**src/rtl/addsub_pkg.sv**
```systemverilog
// Shared types and constants for the digit-serial adder/subtractor.
// Holds the FSM state encoding and the op-select values.
package addsub_pkg;

  typedef enum logic [1:0] {
    IDLE = 2'd0,
    RUN  = 2'd1,
    DONE = 2'd2
  } addsub_state_t;

  localparam logic OP_ADD = 1'b0;
  localparam logic OP_SUB = 1'b1;

endpackage

```
**src/rtl/digit_adder.sv**
```systemverilog
// K-bit combinational ripple-carry adder; one digit of the serial datapath.
module digit_adder #(
  parameter int K = 2
) (
  input  logic [K-1:0] a,
  input  logic [K-1:0] b,
  input  logic         cin,
  output logic [K-1:0] s,
  output logic         cout
);

  logic [K:0] c;

  assign c[0] = cin;

  genvar gi;
  generate
    for (gi = 0; gi < K; gi++) begin : g_fa
      assign s[gi]    = a[gi] ^ b[gi] ^ c[gi];
      assign c[gi+1]  = (a[gi] & b[gi]) | (c[gi] & (a[gi] ^ b[gi]));
    end
  endgenerate

  assign cout = c[K];

endmodule

```
**src/rtl/digit_serial_addsub.sv**
```systemverilog
// N-bit add/subtract processed K bits per clock, LSB digit first,
// with a start/done handshake and registered N/Z/C/V flags.
module digit_serial_addsub
  import addsub_pkg::*;
#(
  parameter int N = 8,
  parameter int K = 2
) (
  input  logic         clk,
  input  logic         rst,
  input  logic         start,
  input  logic         op,
  input  logic [N-1:0] A,
  input  logic [N-1:0] B,
  output logic         busy,
  output logic         done,
  output logic [N-1:0] R,
  output logic         C,
  output logic         V,
  output logic         Nf,
  output logic         Z
);

  localparam int DIGITS = N / K;
  localparam int CW     = $clog2(DIGITS) + 1;
  localparam logic [CW-1:0] LAST_DIGIT = CW'(DIGITS - 1);

  addsub_state_t state_reg, state_next;

  logic [CW-1:0] cnt_reg;
  logic          carry_reg;
  logic          op_reg;
  logic          a_msb_reg;
  logic          b_msb_reg;
  logic [N-1:0]  sa_reg;
  logic [N-1:0]  sb_reg;
  logic [N-1:0]  acc_reg;

  logic [N-1:0]  r_reg;
  logic          c_reg;
  logic          v_reg;
  logic          nf_reg;
  logic          z_reg;

  logic          accept;
  logic          last_digit;
  logic [K-1:0]  dsum;
  logic          dcout;
  logic [N-1:0]  acc_next;
  logic [N-1:0]  sa_next;
  logic [N-1:0]  sb_next;
  logic          c_fin;
  logic          v_fin;

  assign accept     = start && ((state_reg == IDLE) || (state_reg == DONE));
  assign last_digit = (cnt_reg == LAST_DIGIT);

  digit_adder #(.K(K)) u_adder (
    .a    (sa_reg[K-1:0]),
    .b    (sb_reg[K-1:0]),
    .cin  (carry_reg),
    .s    (dsum),
    .cout (dcout)
  );

  // Sum digit enters at the top; after N/K shifts the register holds the result.
  assign acc_next = N'({dsum, acc_reg} >> K);
  assign sa_next  = N'({{K{1'b0}}, sa_reg} >> K);
  assign sb_next  = N'({{K{1'b0}}, sb_reg} >> K);

  // Subtraction runs as A + ~B + 1, so the borrow is the inverted carry.
  assign c_fin = (op_reg == OP_SUB) ? ~dcout : dcout;
  assign v_fin = (op_reg == OP_SUB)
               ? ((a_msb_reg ^ b_msb_reg) & (a_msb_reg ^ acc_next[N-1]))
               : (~(a_msb_reg ^ b_msb_reg) & (a_msb_reg ^ acc_next[N-1]));

  always_comb begin
    state_next = state_reg;
    case (state_reg)
      IDLE:    if (start) state_next = RUN;
      RUN:     if (last_digit) state_next = DONE;
      DONE:    state_next = start ? RUN : IDLE;
      default: state_next = IDLE;
    endcase
  end

  always_ff @(posedge clk) begin
    if (rst) begin
      state_reg <= IDLE;
      cnt_reg   <= '0;
      carry_reg <= 1'b0;
      op_reg    <= OP_ADD;
      a_msb_reg <= 1'b0;
      b_msb_reg <= 1'b0;
      sa_reg    <= '0;
      sb_reg    <= '0;
      acc_reg   <= '0;
      r_reg     <= '0;
      c_reg     <= 1'b0;
      v_reg     <= 1'b0;
      nf_reg    <= 1'b0;
      z_reg     <= 1'b0;
    end else begin
      state_reg <= state_next;
      if (accept) begin
        op_reg    <= op;
        a_msb_reg <= A[N-1];
        b_msb_reg <= B[N-1];
        sa_reg    <= A;
        sb_reg    <= (op == OP_SUB) ? ~B : B;
        carry_reg <= op;
        cnt_reg   <= '0;
        acc_reg   <= '0;
      end else if (state_reg == RUN) begin
        sa_reg    <= sa_next;
        sb_reg    <= sb_next;
        acc_reg   <= acc_next;
        carry_reg <= dcout;
        cnt_reg   <= cnt_reg + CW'(1);
        if (last_digit) begin
          r_reg  <= acc_next;
          c_reg  <= c_fin;
          v_reg  <= v_fin;
          nf_reg <= acc_next[N-1];
          z_reg  <= (acc_next == '0);
        end
      end
    end
  end

  assign busy = (state_reg == RUN);
  assign done = (state_reg == DONE);
  assign R    = r_reg;
  assign C    = c_reg;
  assign V    = v_reg;
  assign Nf   = nf_reg;
  assign Z    = z_reg;

endmodule
```
**config.mk**
```make
export PLATFORM = asap7
export DESIGN_NAME = digit_serial_addsub
export DESIGN_NICKNAME = d
export VERILOG_FILES = /design/src/rtl/addsub_pkg.sv /design/src/rtl/digit_adder.sv /design/src/rtl/digit_serial_addsub.sv
export SDC_FILE = /design/constraint.sdc
export NUM_CORES = 1
export LEC_CHECK = 0
export CAP_MARGIN = 25
export CELL_PAD_IN_SITES_DETAIL_PLACEMENT = 2
export CELL_PAD_IN_SITES_GLOBAL_PLACEMENT = 2
export CORE_MARGIN = 1
export CORE_UTILIZATION = 40
export CORNER = TC
export CTS_CLUSTER_DIAMETER = 10
export DETAILED_ROUTE_END_ITERATION = 10
export DONT_BUFFER_PORTS = 1
export PLACE_DENSITY_LB_ADDON = 0.2
export SLEW_MARGIN = 5
export SYNTH_ARGS = -nofsm -noshare
export SYNTH_HDL_FRONTEND = slang
export SYNTH_SLANG_ARGS = --single-unit
export TNS_END_PERCENT = 20
```
**constraint.sdc**
```tcl
# times in ps, capacitances in fF
create_clock -name clk -period 300 [get_ports clk]
set_input_delay 15 -clock clk [delete_from_list [all_inputs] [get_ports clk]]
set_output_delay 15 -clock clk [all_outputs]
set_load 2 [all_outputs]
```
==> summary.md, run 1 <==
| Metric | Value |
|---|---|
| NetSw | `0.0910 mW` |
| Distinct cells, synth | `27` |
| WP data required | `342 ps` |
| Final Max Tran Viols | `0` |
| CP Class | `reg2reg` |
| P&R area growth vs syn | `15.5%` |
| Post-synthesis net count | `232` |
| PwrDens | `9970 nW/um^2` |
| Worst slew pin tran | `101 ps` |
| Post-synthesis simple-gate area fraction | `14.4%` |
| Max IR drop VDD | `0.00196 V` |
| M2 Use GR | `15.2%` |
| CTS sink count | `42` |
| Vias in the first global route | `2027` |
| Cell internal pwr | `0.234 mW` |
| Crit share post-route | `95.6%` |
| Clock Power Share | `23.0%` |
| Routing usage on M3 | `15.3%` |
| Resized cells post-CTS | `0` |
| Post-Route Skew | `4.49 ps` |
| # DRC | `0` |
| H-Tree Depth | `2` |
| Seq cells post-synth | `42` |
| Detailed-route via count | `1899` |
| Commonest non-fill, non-tap cell in the layout | `DFFHQNx1` |
| Combinational share of power | `20.5%` |
| CP peak stage delay | `60 ps` |
| Status | `finished, final reports clean` |
| First-pass GRT wire length | `997 um` |
| Worst Setup Start Kind | `flip-flop` |
| Seq pwr share | `56.5%` |
| Fillers | `457` |
| Critical path capture point type | `flip-flop` |
| Worst-case headroom to the max-slew limit | `68.3%` |
| Vias per Instance | `6.21` |
| 1st-iter DRT viols | `45` |
| Number of inserted diodes | `0` |
| Top area cells in the synthesized netlist | `DFFHQNx1 (43%), OA211x2 (7.4%), INVx1 (5.6%)` |
| DPL Wire Length | `403 um` |
| RSZ-0062 raised after global routing | `no` |
| Fin cells | `306` |
| GRT busiest layer | `M3` |
| Fin area | `32.6 um^2` |
| Antenna viol nets, final | `0` |
| Yosys warns | `1` |
| WP data arrival | `329 ps` |
| Initial core utilization | `41.6%` |
| Mapped Avg Cell Area | `0.134 um^2` |
| CTS Buf Count | `5` |
| Wire length after detailed routing | `605 um` |
| IO Port Bufs | `0` |
| Slowest stage cell on the critical path | `DFFHQNx1` |
| Max Cap Violations | `0` |
| Worst-path clk slew | `37 ps` |
| CTS tree | `built` |
| DR pass1 iterations | `3` |
| Seq/Total Area, Yosys | `43.4%` |
| Worst skew pair latency | `54 ps` |
| Peak Freq | `3.49 GHz` |
| Root buffer cell | `BUFx2` |
| Util after Layout | `48.0%` |
| DP Area | `29.4 um^2` |
| Top cell type's share of synthesized area | `43.4%` |
| Clock buffer depth | `2` |
| Core Footprint | `67.8 um^2` |
| Routability congestion estimate | `0.520` |
| Area leader, netlist | `DFFHQNx1` |
| Final min period | `287 ps` |
| Most frequent cells in the layout | `DFFHQNx1 (42), BUFx2 (41), INVx1 (36), OA211x2 (18), NAND2x1 (15)` |
| Setup tns final | `0 ps` |
| All-layer global routing usage | `7.24%` |
| Post-synthesis compound-gate area fraction | `25.2%` |
| Site row count | `30` |
| Worst path cell trace | `INVx1 -> FAx1 -> INVx1 -> FAx1 -> BUFx3 -> AND4x1 -> AO21x1 -> OA211x2` |
| Die width | `10.4 um` |
| M4 Use GR | `2.22%` |
| CP max FO | `4` |
| Largest net degree at the start of global routing | `21` |
| Sw Share | `28.0%` |
| Die footprint | `108 um^2` |
| Min-Delay Path Class | `in2reg` |
| Leak pwr | `26.7 nW` |
| IO Pins | `34` |
| Mapped Cells | `210` |
| Final Hold Viols | `0` |
| Ratio of cells with drive above 1 in the final layout | `39.4%` |
| Xor/xnor share of the synthesized area | `6.26%` |
| Placed Instances | `263` |
| GRT Residual Overflow | `0` |
| Die Y-Extent | `10.4 um` |
| Post-synthesis cell area | `28.2 um^2` |
| Adder-cell share of the synthesized area | `1.45%` |
| Nets | `268` |
| Routed wire per std cell | `1.98 um` |
| Final setup viols | `0` |
| Largest family of logic cells by synthesized area | `compound AO/OA/AOI/OAI gates` |
## cell type report
type | instances | area (um^2) | area share, %
multi-input cells | 119 | 13.3 | 41.0
inverters | 37 | 1.63 | 5.01
well taps | 60 | 1.75 | 5.37
repair buffers | 41 | 3.09 | 9.49
clock buffers | 7 | 0.510 | 1.57
flip-flops and latches | 42 | 12.2 | 37.6
## what timing repair did
item / CTS / global route
hold buffers: 34 / 0
setup endpoints to repair: 2 / 1
hold endpoints to repair: 21 / 0
pin swaps: 1 / 0
setup buffers: 1 / 1
## kinds of logic after synthesis
family          count (synthesis)
buf+inv                        49
fa+ha+maj                       2
compound gates                 61
flops                          42
simple gates                   45
xor+xnor                       11
## cell usage after synthesis
cell type / instances
INVx2: 1
AND4x1: 2
NOR3x1: 1
DFFHQNx1: 42
INVx1: 36
OA211x2: 18
OR2x2: 2
AO221x1: 8
XNOR2x2: 8
OA22x2: 2
AOI211x1: 1
AND3x1: 5
OR5x1: 1
AO21x1: 9
OR3x1: 3
BUFx2: 9
OAI22x1: 1
NAND2x1: 15
OA21x2: 9
BUFx6f: 1
NOR2x1: 10
AND2x2: 6
AO32x1: 2
AOI21x1: 11
FAx1: 2
XOR2x2: 3
BUFx3: 2
## power by group through the flow
| stage | combinational (mW) | clock, mW | sequential [mW] |
|---|---|---|---|
| final | 0.0666 | 0.0748 | 0.183 |
| after floorplan | 0.0510 | 0 | 0.189 |
| after global placement | 0.0524 | 0 | 0.191 |
| after CTS | 0.0658 | 0.0755 | 0.183 |
| after detailed placement | 0.0539 | 0 | 0.191 |
| after global routing | 0.0700 | 0.0805 | 0.184 |
## per-stage QoR
stage | power [mW] | hold WS (ps) | setup WS [ps]
6_report | 0.325 | 1.48 | 13.2
5_1_grt | 0.334 | 1.05 | 0.381
4_1_cts | 0.325 | 0.732 | 12.1
3_5_place_dp | 0.245 | 12.2 | -18.4
3_3_place_gp | 0.243 | 12.1 | -1.44
2_1_floorplan | 0.240 | 27.8 | 11.4
## worst paths after layout
check	startpoint	endpoint	slack (ps)	cells past startpoint
worst max-delay path	sa_reg[0]	Z	13	8
worst max register to register	sa_reg[0]	Z	13	8
worst min register to register	sb_reg[2]	sb_reg[2]	52	1
worst min-delay path	start	state_reg[0]	1	3
## per-layer routing
layer	vias up	wire, um
M1	766	-
M2	1043	245
M5	0	24
M4	27	29
M7	-	0
M6	0	0
M3	63	305
## critical path, delay by kind of cell (launching register included)
kind	cells	cell delay, ps
and+or+nand+nor	1	31
buffers and inverters	3	69
AOI/OAI and AO/OA	2	44
adders and majority gates	2	71
DFF	1	60
Note: power is estimated with default switching activity, not from simulation.
==> run 2: changes to the inputs <==
Settings changed: SLEW_MARGIN 5 to 20, SYNTH_HIERARCHICAL set to 1, SYNTH_MINIMUM_KEEP_SIZE set to 0.
==> run 2 against run 1 <==
  * The run now ends with setup timing unresolved
  * Cell count rose by 5.2%
  * Critical endpoint is now V
  * Non-clock buffer count is 7 higher
  * Combinational power increased by 11%
  * Die area grew 3.5%
==> summary.md, run 2 <==
| Metric | Value |
|---|---|
| WP data arrival | `341 ps (+12 ps)` |
| Seq cells post-synth | `42 (unchanged)` |
| Root buffer cell | `BUFx2` |
| Number of inserted diodes | `0 (unchanged)` |
| Final min period | `300 ps (+13.5 ps)` |
| Routability congestion estimate | `0.513 (-1.3%)` |
| IO Pins | `34 (unchanged)` |
| Fillers | `487 (+6.6%)` |
| Die Y-Extent | `10.6 um (+1.8%)` |
| Worst-path clk slew | `40 ps (+3 ps)` |
| Most frequent cells after synthesis | `DFFHQNx1 (42), INVx1 (30), OA211x2 (19)` |
| Pwr Total | `0.340 mW (+4.6%)` |
| RSZ-0062 raised after global routing | `yes` |
| Register area | `12.3 um^2 (+0.12%)` |
| Final Max Tran Viols | `0 (unchanged)` |
| FF-to-FF End | `V` |
| R2R Path Start | `sa_reg[0]` |
| Largest net degree at the start of global routing | `27 (+29%)` |
| Max Cap Violations | `0 (unchanged)` |
| Mapped Avg Cell Area | `0.134 um^2 (+0.10%)` |
| Reg2reg path depth | `8 (unchanged)` |
| Max IR drop VDD | `0.00238 V (+22%)` |
| Area leader, netlist | `DFFHQNx1` |
| Failing checks | `setup timing` |
| Peak Freq | `3.33 GHz (-4.5%)` |
| Detailed-route via count | `2086 (+9.8%)` |
| Ratio of cells with drive above 1 in the final layout | `44.2% (+4.8 points)` |
| 1st-iter DRT viols | `28 (-38%)` |
| Final setup viols | `1 (+1)` |
| GRT Residual Overflow | `0 (unchanged)` |
| PwrDens | `9950 nW/um^2 (-0.21%)` |
| Worst skew pair latency | `56 ps (+3 ps)` |
| Top area cells in the synthesized netlist | `DFFHQNx1 (42%), OA211x2 (7.5%), XNOR2x2 (4.9%)` |
| Site row count | `31 (+3.3%)` |
| Worst slew pin tran | `116 ps (+15.0 ps)` |
| H-Tree Depth | `2 (unchanged)` |
| Initial core utilization | `41.2% (-0.37 points)` |
| Top cell type's share of synthesized area | `41.6% (-1.8 points)` |
| Final worst setup slack | `-0.256 ps (-13.5 ps)` |
| DR pass1 iterations | `3 (unchanged)` |
| Endpoint, Worst Hold | `sa_reg[6]` |
| CP max FO | `4 (unchanged)` |
| Nets | `281 (+4.9%)` |
| Core Footprint | `71.4 um^2 (+5.3%)` |
| Async S/R FF share, synth | `0% (unchanged)` |
| Status | `finished, violations left` |
| WP data required | `341 ps (about the same)` |
| CTS Buf Count | `5 (unchanged)` |
| Post-synthesis cell area | `29.4 um^2 (+4.4%)` |
| Antenna viol nets, final | `0 (unchanged)` |
| All-layer global routing usage | `8.13% (+0.89 points)` |
| Post-synthesis net count | `241 (+3.9%)` |
| Seq/Total Area, Yosys | `41.6% (-1.8 points)` |
| Mapped Cells | `219 (+4.3%)` |
| CP Class | `reg2reg` |
| Yosys warns | `33 (+32)` |
| Final Hold Viols | `0 (unchanged)` |
| Area of the multi-input gates | `14.0 um^2 (+4.6%)` |
| Routed wire per std cell | `2.18 um (+10%)` |
| Hold Path Origin | `rst` |
| # DRC | `0 (unchanged)` |
| Fin cells | `322 (+5.2%)` |
| Placed Instances | `275 (+4.6%)` |
| Most frequent cells in the layout | `DFFHQNx1 (41), BUFx2 (40), INVx1 (29), OA211x2 (19), NAND2x1 (15)` |
| P&R area growth vs syn | `16.0%` |
| Setup tns final | `-0.256 ps (-0.256 ps)` |
| Fin area | `34.1 um^2 (+4.8%)` |
| Die width | `10.6 um (+1.8%)` |
| Crit share post-route | `100% (+4.5 points)` |
| Critical path capture point type | `flip-flop` |
| Vias in the first global route | `2141 (+5.6%)` |
| DP Area | `30.6 um^2 (+4.0%)` |
| Leak pwr | `29.1 nW (+8.9%)` |
| Post-Route Skew | `5.34 ps (+0.844 ps)` |
| Clock buffer depth | `2 (unchanged)` |
| Vias per Instance | `6.48 (+4.4%)` |
| Hold path cells | `3 (unchanged)` |
| Distinct cells, synth | `31 (+15%)` |
| Wire length after detailed routing | `703 um (+16%)` |
| Min-Delay Path Class | `in2reg` |
| Synth Flop Type | `DFFHQNx1` |
| Worst Setup Start Kind | `flip-flop` |
| CTS tree | `built` |
| Most frequent cell after synthesis | `DFFHQNx1` |
| Commonest non-fill, non-tap cell in the layout | `DFFHQNx1` |
| IO Port Bufs | `0 (unchanged)` |
| Die footprint | `112 um^2 (+3.5%)` |
| Worst-case headroom to the max-slew limit | `63.6% (-4.7 points)` |
| DPL Wire Length | `448 um (+11%)` |
| R2R setup slack | `-0.3 ps (-13 ps)` |
| CTS sink count | `42 (unchanged)` |
| First-pass GRT wire length | `1110 um (+12%)` |
-- run 2: cell count changes in the layout (fill, tap and decap cells not counted), moves of 3 or more --
cell	delta
INVx1	-7
INVx3	+7
BUFx3	+6
OAI22x1	+5
AO221x1	-4
AOI21x1	-4
OA21x2	+3
-- run 2: what timing repair did --
item / in CTS / in global routing
pin swaps: 1 / 5
setup endpoints to repair: 2 / 3
hold buffers: 35 / 0
resized for setup: 0 / 2
setup buffers: 3 / 1
endpoints found under the hold margin: 24 / 0
-- run 2: worst max path at each step --
| stage | start | to | slack (ps) | cells after the start |
|---|---|---|---|---|
| 6_report | sa_reg[0] | V | -0.3 | 8 |
| 2_1_floorplan | sb_reg[0] | Z | 18 | 8 |
| 5_1_grt | carry_reg | V | -14 | 8 |
| 3_5_place_dp | sb_reg[0] | Z | 4 | 8 |
| 4_1_cts | sb_reg[0] | V | 2 | 8 |
| 3_3_place_gp | sb_reg[0] | Z | 7 | 8 |
-- run 2: layout make-up --
cell class                      instances  share of cell area, %
Multi-Input combinational cell        125                   40.9
Sequential cell                        42                   35.9
Timing Repair Buffer                   48                   10.8
Inverter                               37                   5.29
Tap cell                               62                   5.29
Clock buffer                            6                   1.41
Clock inverter                          2                  0.427
-- run 2: kinds of logic after synthesis --
family	after synthesis	share of synthesized area [%]
fa+ha+maj	2	1.39
compound gates	65	25.9
simple gates	48	14.7
xor+xnor	10	5.45
buf+inv	52	11.0
flops	42	41.6
-- run 2: power by group --
group,switching [mW],internal (mW),total [mW]
Combinational,0.0375,0.0365,0.0740
Clock,0.0571,0.0259,0.0830
Sequential,0.00677,0.176,0.183
Total,0.101,0.238,0.340
-- run 2: worst max-delay path, cell delays in order (launching register included) --
cell and delay [ps]:
DFFHQNx1 66, INVx2 13, FAx1 33, INVx3 14, FAx1 61, INVx3 18, OR3x1 29, OA211x2 36
AOI211x1 15
-- run 2: per-layer routing --
metal	vias to the layer above	GRT usage (%)	wire length, um	part of all wire, %
M1	806	-	-	-
M2	1182	16.3	262	37
M3	78	18.2	379	54
M4	20	2.56	45	6.4
M5	0	2.01	16	2.3
M6	0	0	0	0
M7	-	0	0	0
-- run 2: stage by stage --
| step | setup WS (ps) | utilization, % | hold slack (ps) |
|---|---|---|---|
| 6_report | -0.256 | 47.8 | 1.30 |
| 5_1_grt | -13.7 | 47.8 | 1.67 |
| 4_1_cts | 1.78 | 47.7 | 0.0460 |
| 3_5_place_dp | 3.78 | 42.8 | 12.0 |
| 3_3_place_gp | 7.49 | 42.8 | 11.4 |
| 2_1_floorplan | 17.7 | - | 25.0 |
==> run 3: changes to the inputs <==
Settings changed: CORE_UTILIZATION 40 to 41, RECOVER_POWER set to 100.
==> run 3 against run 2 <==
  * Largest power group unchanged
  * Highest routed layer unchanged
  * The flow now finishes without violations
  * Hold slack improved by 3.1 ps
  * Cell count did not move
  * Sequential share of layout area fell by 0.18 points
==> summary.md, run 3 (synthesized netlist as in run 2, its figures left out) <==
| Metric | Value |
|---|---|
| Most frequent cells in the layout | `BUFx2 (46), DFFHQNx1 (42), INVx1 (29), OA211x2 (19), NAND2x1 (15)` |
| CP startpoint | `sb_reg[0]` |
| Commonest non-fill, non-tap cell in the layout | `BUFx2` |
| DPL Wire Length | `426 um (-4.8%)` |
| Reg2reg path depth | `8 (unchanged)` |
| Largest net degree at the start of global routing | `26 (-3.7%)` |
| IO Port Bufs | `0 (unchanged)` |
| First-pass GRT wire length | `1070 um (-3.9%)` |
| Leak pwr | `29.3 nW (+0.56%)` |
| Root buffer cell | `BUFx2` |
| Vias per Instance | `6.37 (-1.7%)` |
| Detailed-route via count | `2050 (-1.7%)` |
| WP data required | `343 ps (+2 ps)` |
| Final min period | `292 ps (-8.32 ps)` |
| Crit share post-route | `97.3% (-2.8 points)` |
| Min-Delay Path Class | `in2reg` |
| CTS sink count | `42 (unchanged)` |
| Post-Route Skew | `5.43 ps (+0.0905 ps)` |
| 1st-iter DRT viols | `57 (+100%)` |
| Fin cells | `322 (unchanged)` |
| Routed wire per std cell | `2.04 um (-6.4%)` |
| CTS Buf Count | `5 (unchanged)` |
| Final setup viols | `0 (-1)` |
| Final Max Tran Viols | `0 (unchanged)` |
| Die footprint | `110 um^2 (-2.0%)` |
| # DRC | `0 (unchanged)` |
| Worst Setup Start Kind | `flip-flop` |
| Die width | `10.5 um (-0.99%)` |
| IO Pins | `34 (unchanged)` |
| CP Class | `reg2reg` |
| P&R area growth vs syn | `16.4%` |
| Core Footprint | `70.5 um^2 (-1.3%)` |
| Crit path capture | `Z` |
| Site row count | `31 (unchanged)` |
| FF-to-FF End | `Z` |
| Worst slew pin tran | `116 ps (+0.116 ps)` |
| WP data arrival | `335 ps (-6 ps)` |
| All-layer global routing usage | `7.68% (-0.46 points)` |
| Antenna viol nets, final | `0 (unchanged)` |
| PwrDens | `10300 nW/um^2 (+4.0%)` |
| Status | `finished, final reports clean` |
| RSZ-0062 raised after global routing | `yes` |
| H-Tree Depth | `2 (unchanged)` |
| Hold Path Origin | `op` |
| Final Hold Viols | `0 (unchanged)` |
| Worst-case headroom to the max-slew limit | `63.6% (about the same)` |
| Fillers | `476 (-2.3%)` |
| R2R Path Start | `sb_reg[0]` |
| Placed Instances | `274 (-0.36%)` |
| Peak Freq | `3.43 GHz (+2.9%)` |
| CTS tree | `built` |
| R2R setup slack | `8 ps (+8 ps)` |
| Nets | `282 (+0.36%)` |
| Die Y-Extent | `10.5 um (-0.99%)` |
| Max Cap Violations | `0 (unchanged)` |
| Wire length after detailed routing | `658 um (-6.4%)` |
| Number of inserted diodes | `0 (unchanged)` |
| Pwr Total | `0.354 mW (+4.4%)` |
| CP max FO | `4 (unchanged)` |
| Ratio of cells with drive above 1 in the final layout | `43.8% (-0.38 points)` |
| Worst skew pair latency | `55 ps (about the same)` |
| Vias in the first global route | `2142 (+0.047%)` |
| Max IR drop VDD | `0.00207 V (-13%)` |
| GRT Residual Overflow | `0 (unchanged)` |
| Initial core utilization | `41.7% (+0.53 points)` |
| DR pass1 iterations | `4 (+1)` |
| Critical path capture point type | `flip-flop` |
| Worst-path clk slew | `38 ps (-2 ps)` |
| Routability congestion estimate | `0.506 (-1.2%)` |
| Clock buffer depth | `2 (unchanged)` |
-- run 3: repair_timing --
action	in CTS	in global routing
endpoints found under the setup margin	1	2
gates resized for setup	0	1
hold endpoints to repair	24	1
pin swaps	1	5
setup buffers	2	3
hold buffers	35	1
-- run 3: per-layer routing --
metal / GRT usage, % / wire length [um] / vias to the layer above
M7: 0 / 0 / -
M6: 0 / 0 / 0
M5: 2.22 / 21 / 0
M4: 2.57 / 42 / 26
M3: 16.8 / 338 / 72
M2: 15.4 / 256 / 1145
M1: - / - / 807
-- run 3: how the worst min path moves through the flow --
| stage | end | slack (ps) | depth (start not counted) |
|---|---|---|---|
| floorplan | sa_reg[4] | 25 | 2 |
| global placement | sa_reg[4] | 11 | 1 |
| detailed placement | sa_reg[4] | 11 | 1 |
| CTS | sb_reg[6] | 2 | 4 |
| global route | op_reg | 2 | 2 |
| finish | op_reg | 4 | 2 |
-- run 3: final cells by class --
cell class / instances / area, um^2 / area share (%)
sequential: 42 / 12.2 / 35.7
multi-input combinational: 125 / 14.0 / 40.7
timing repair buffer: 49 / 3.69 / 10.8
inverter: 37 / 1.81 / 5.27
clock buffer: 7 / 0.773 / 2.25
tap: 62 / 1.81 / 5.27
-- run 3: critical path, stage by stage (launching register included) --
cell and delay (ps):
DFFHQNx1 62, INVx1 17, FAx1 33, INVx3 12, FAx1 59, INVx3 17, OR4x1 38, OAI21x1 14
OA211x2 28
-- run 3: metrics by stage --
| stage | TNS [ps] | hold WS (ps) | util, % | setup slack [ps] | cell area [um^2] |
|---|---|---|---|---|---|
| 2_1_floorplan | 0 | 25.0 | - | 17.7 | 29.4 |
| 3_5_place_dp | 0 | 11.2 | 43.3 | 2.93 | 30.5 |
| 6_report | 0 | 4.40 | 48.6 | 8.07 | 34.3 |
| 5_1_grt | -5.76 | 1.61 | 48.6 | -2.95 | 34.3 |
| 4_1_cts | 0 | 2.03 | 48.2 | 1.22 | 34.0 |
| 3_3_place_gp | 0 | 11.1 | 43.3 | 7.51 | 30.5 |
-- run 3: power by group --
group          internal (mW)  switching (mW)
Sequential             0.176         0.00665
Clock                 0.0449          0.0534
Combinational         0.0363          0.0372
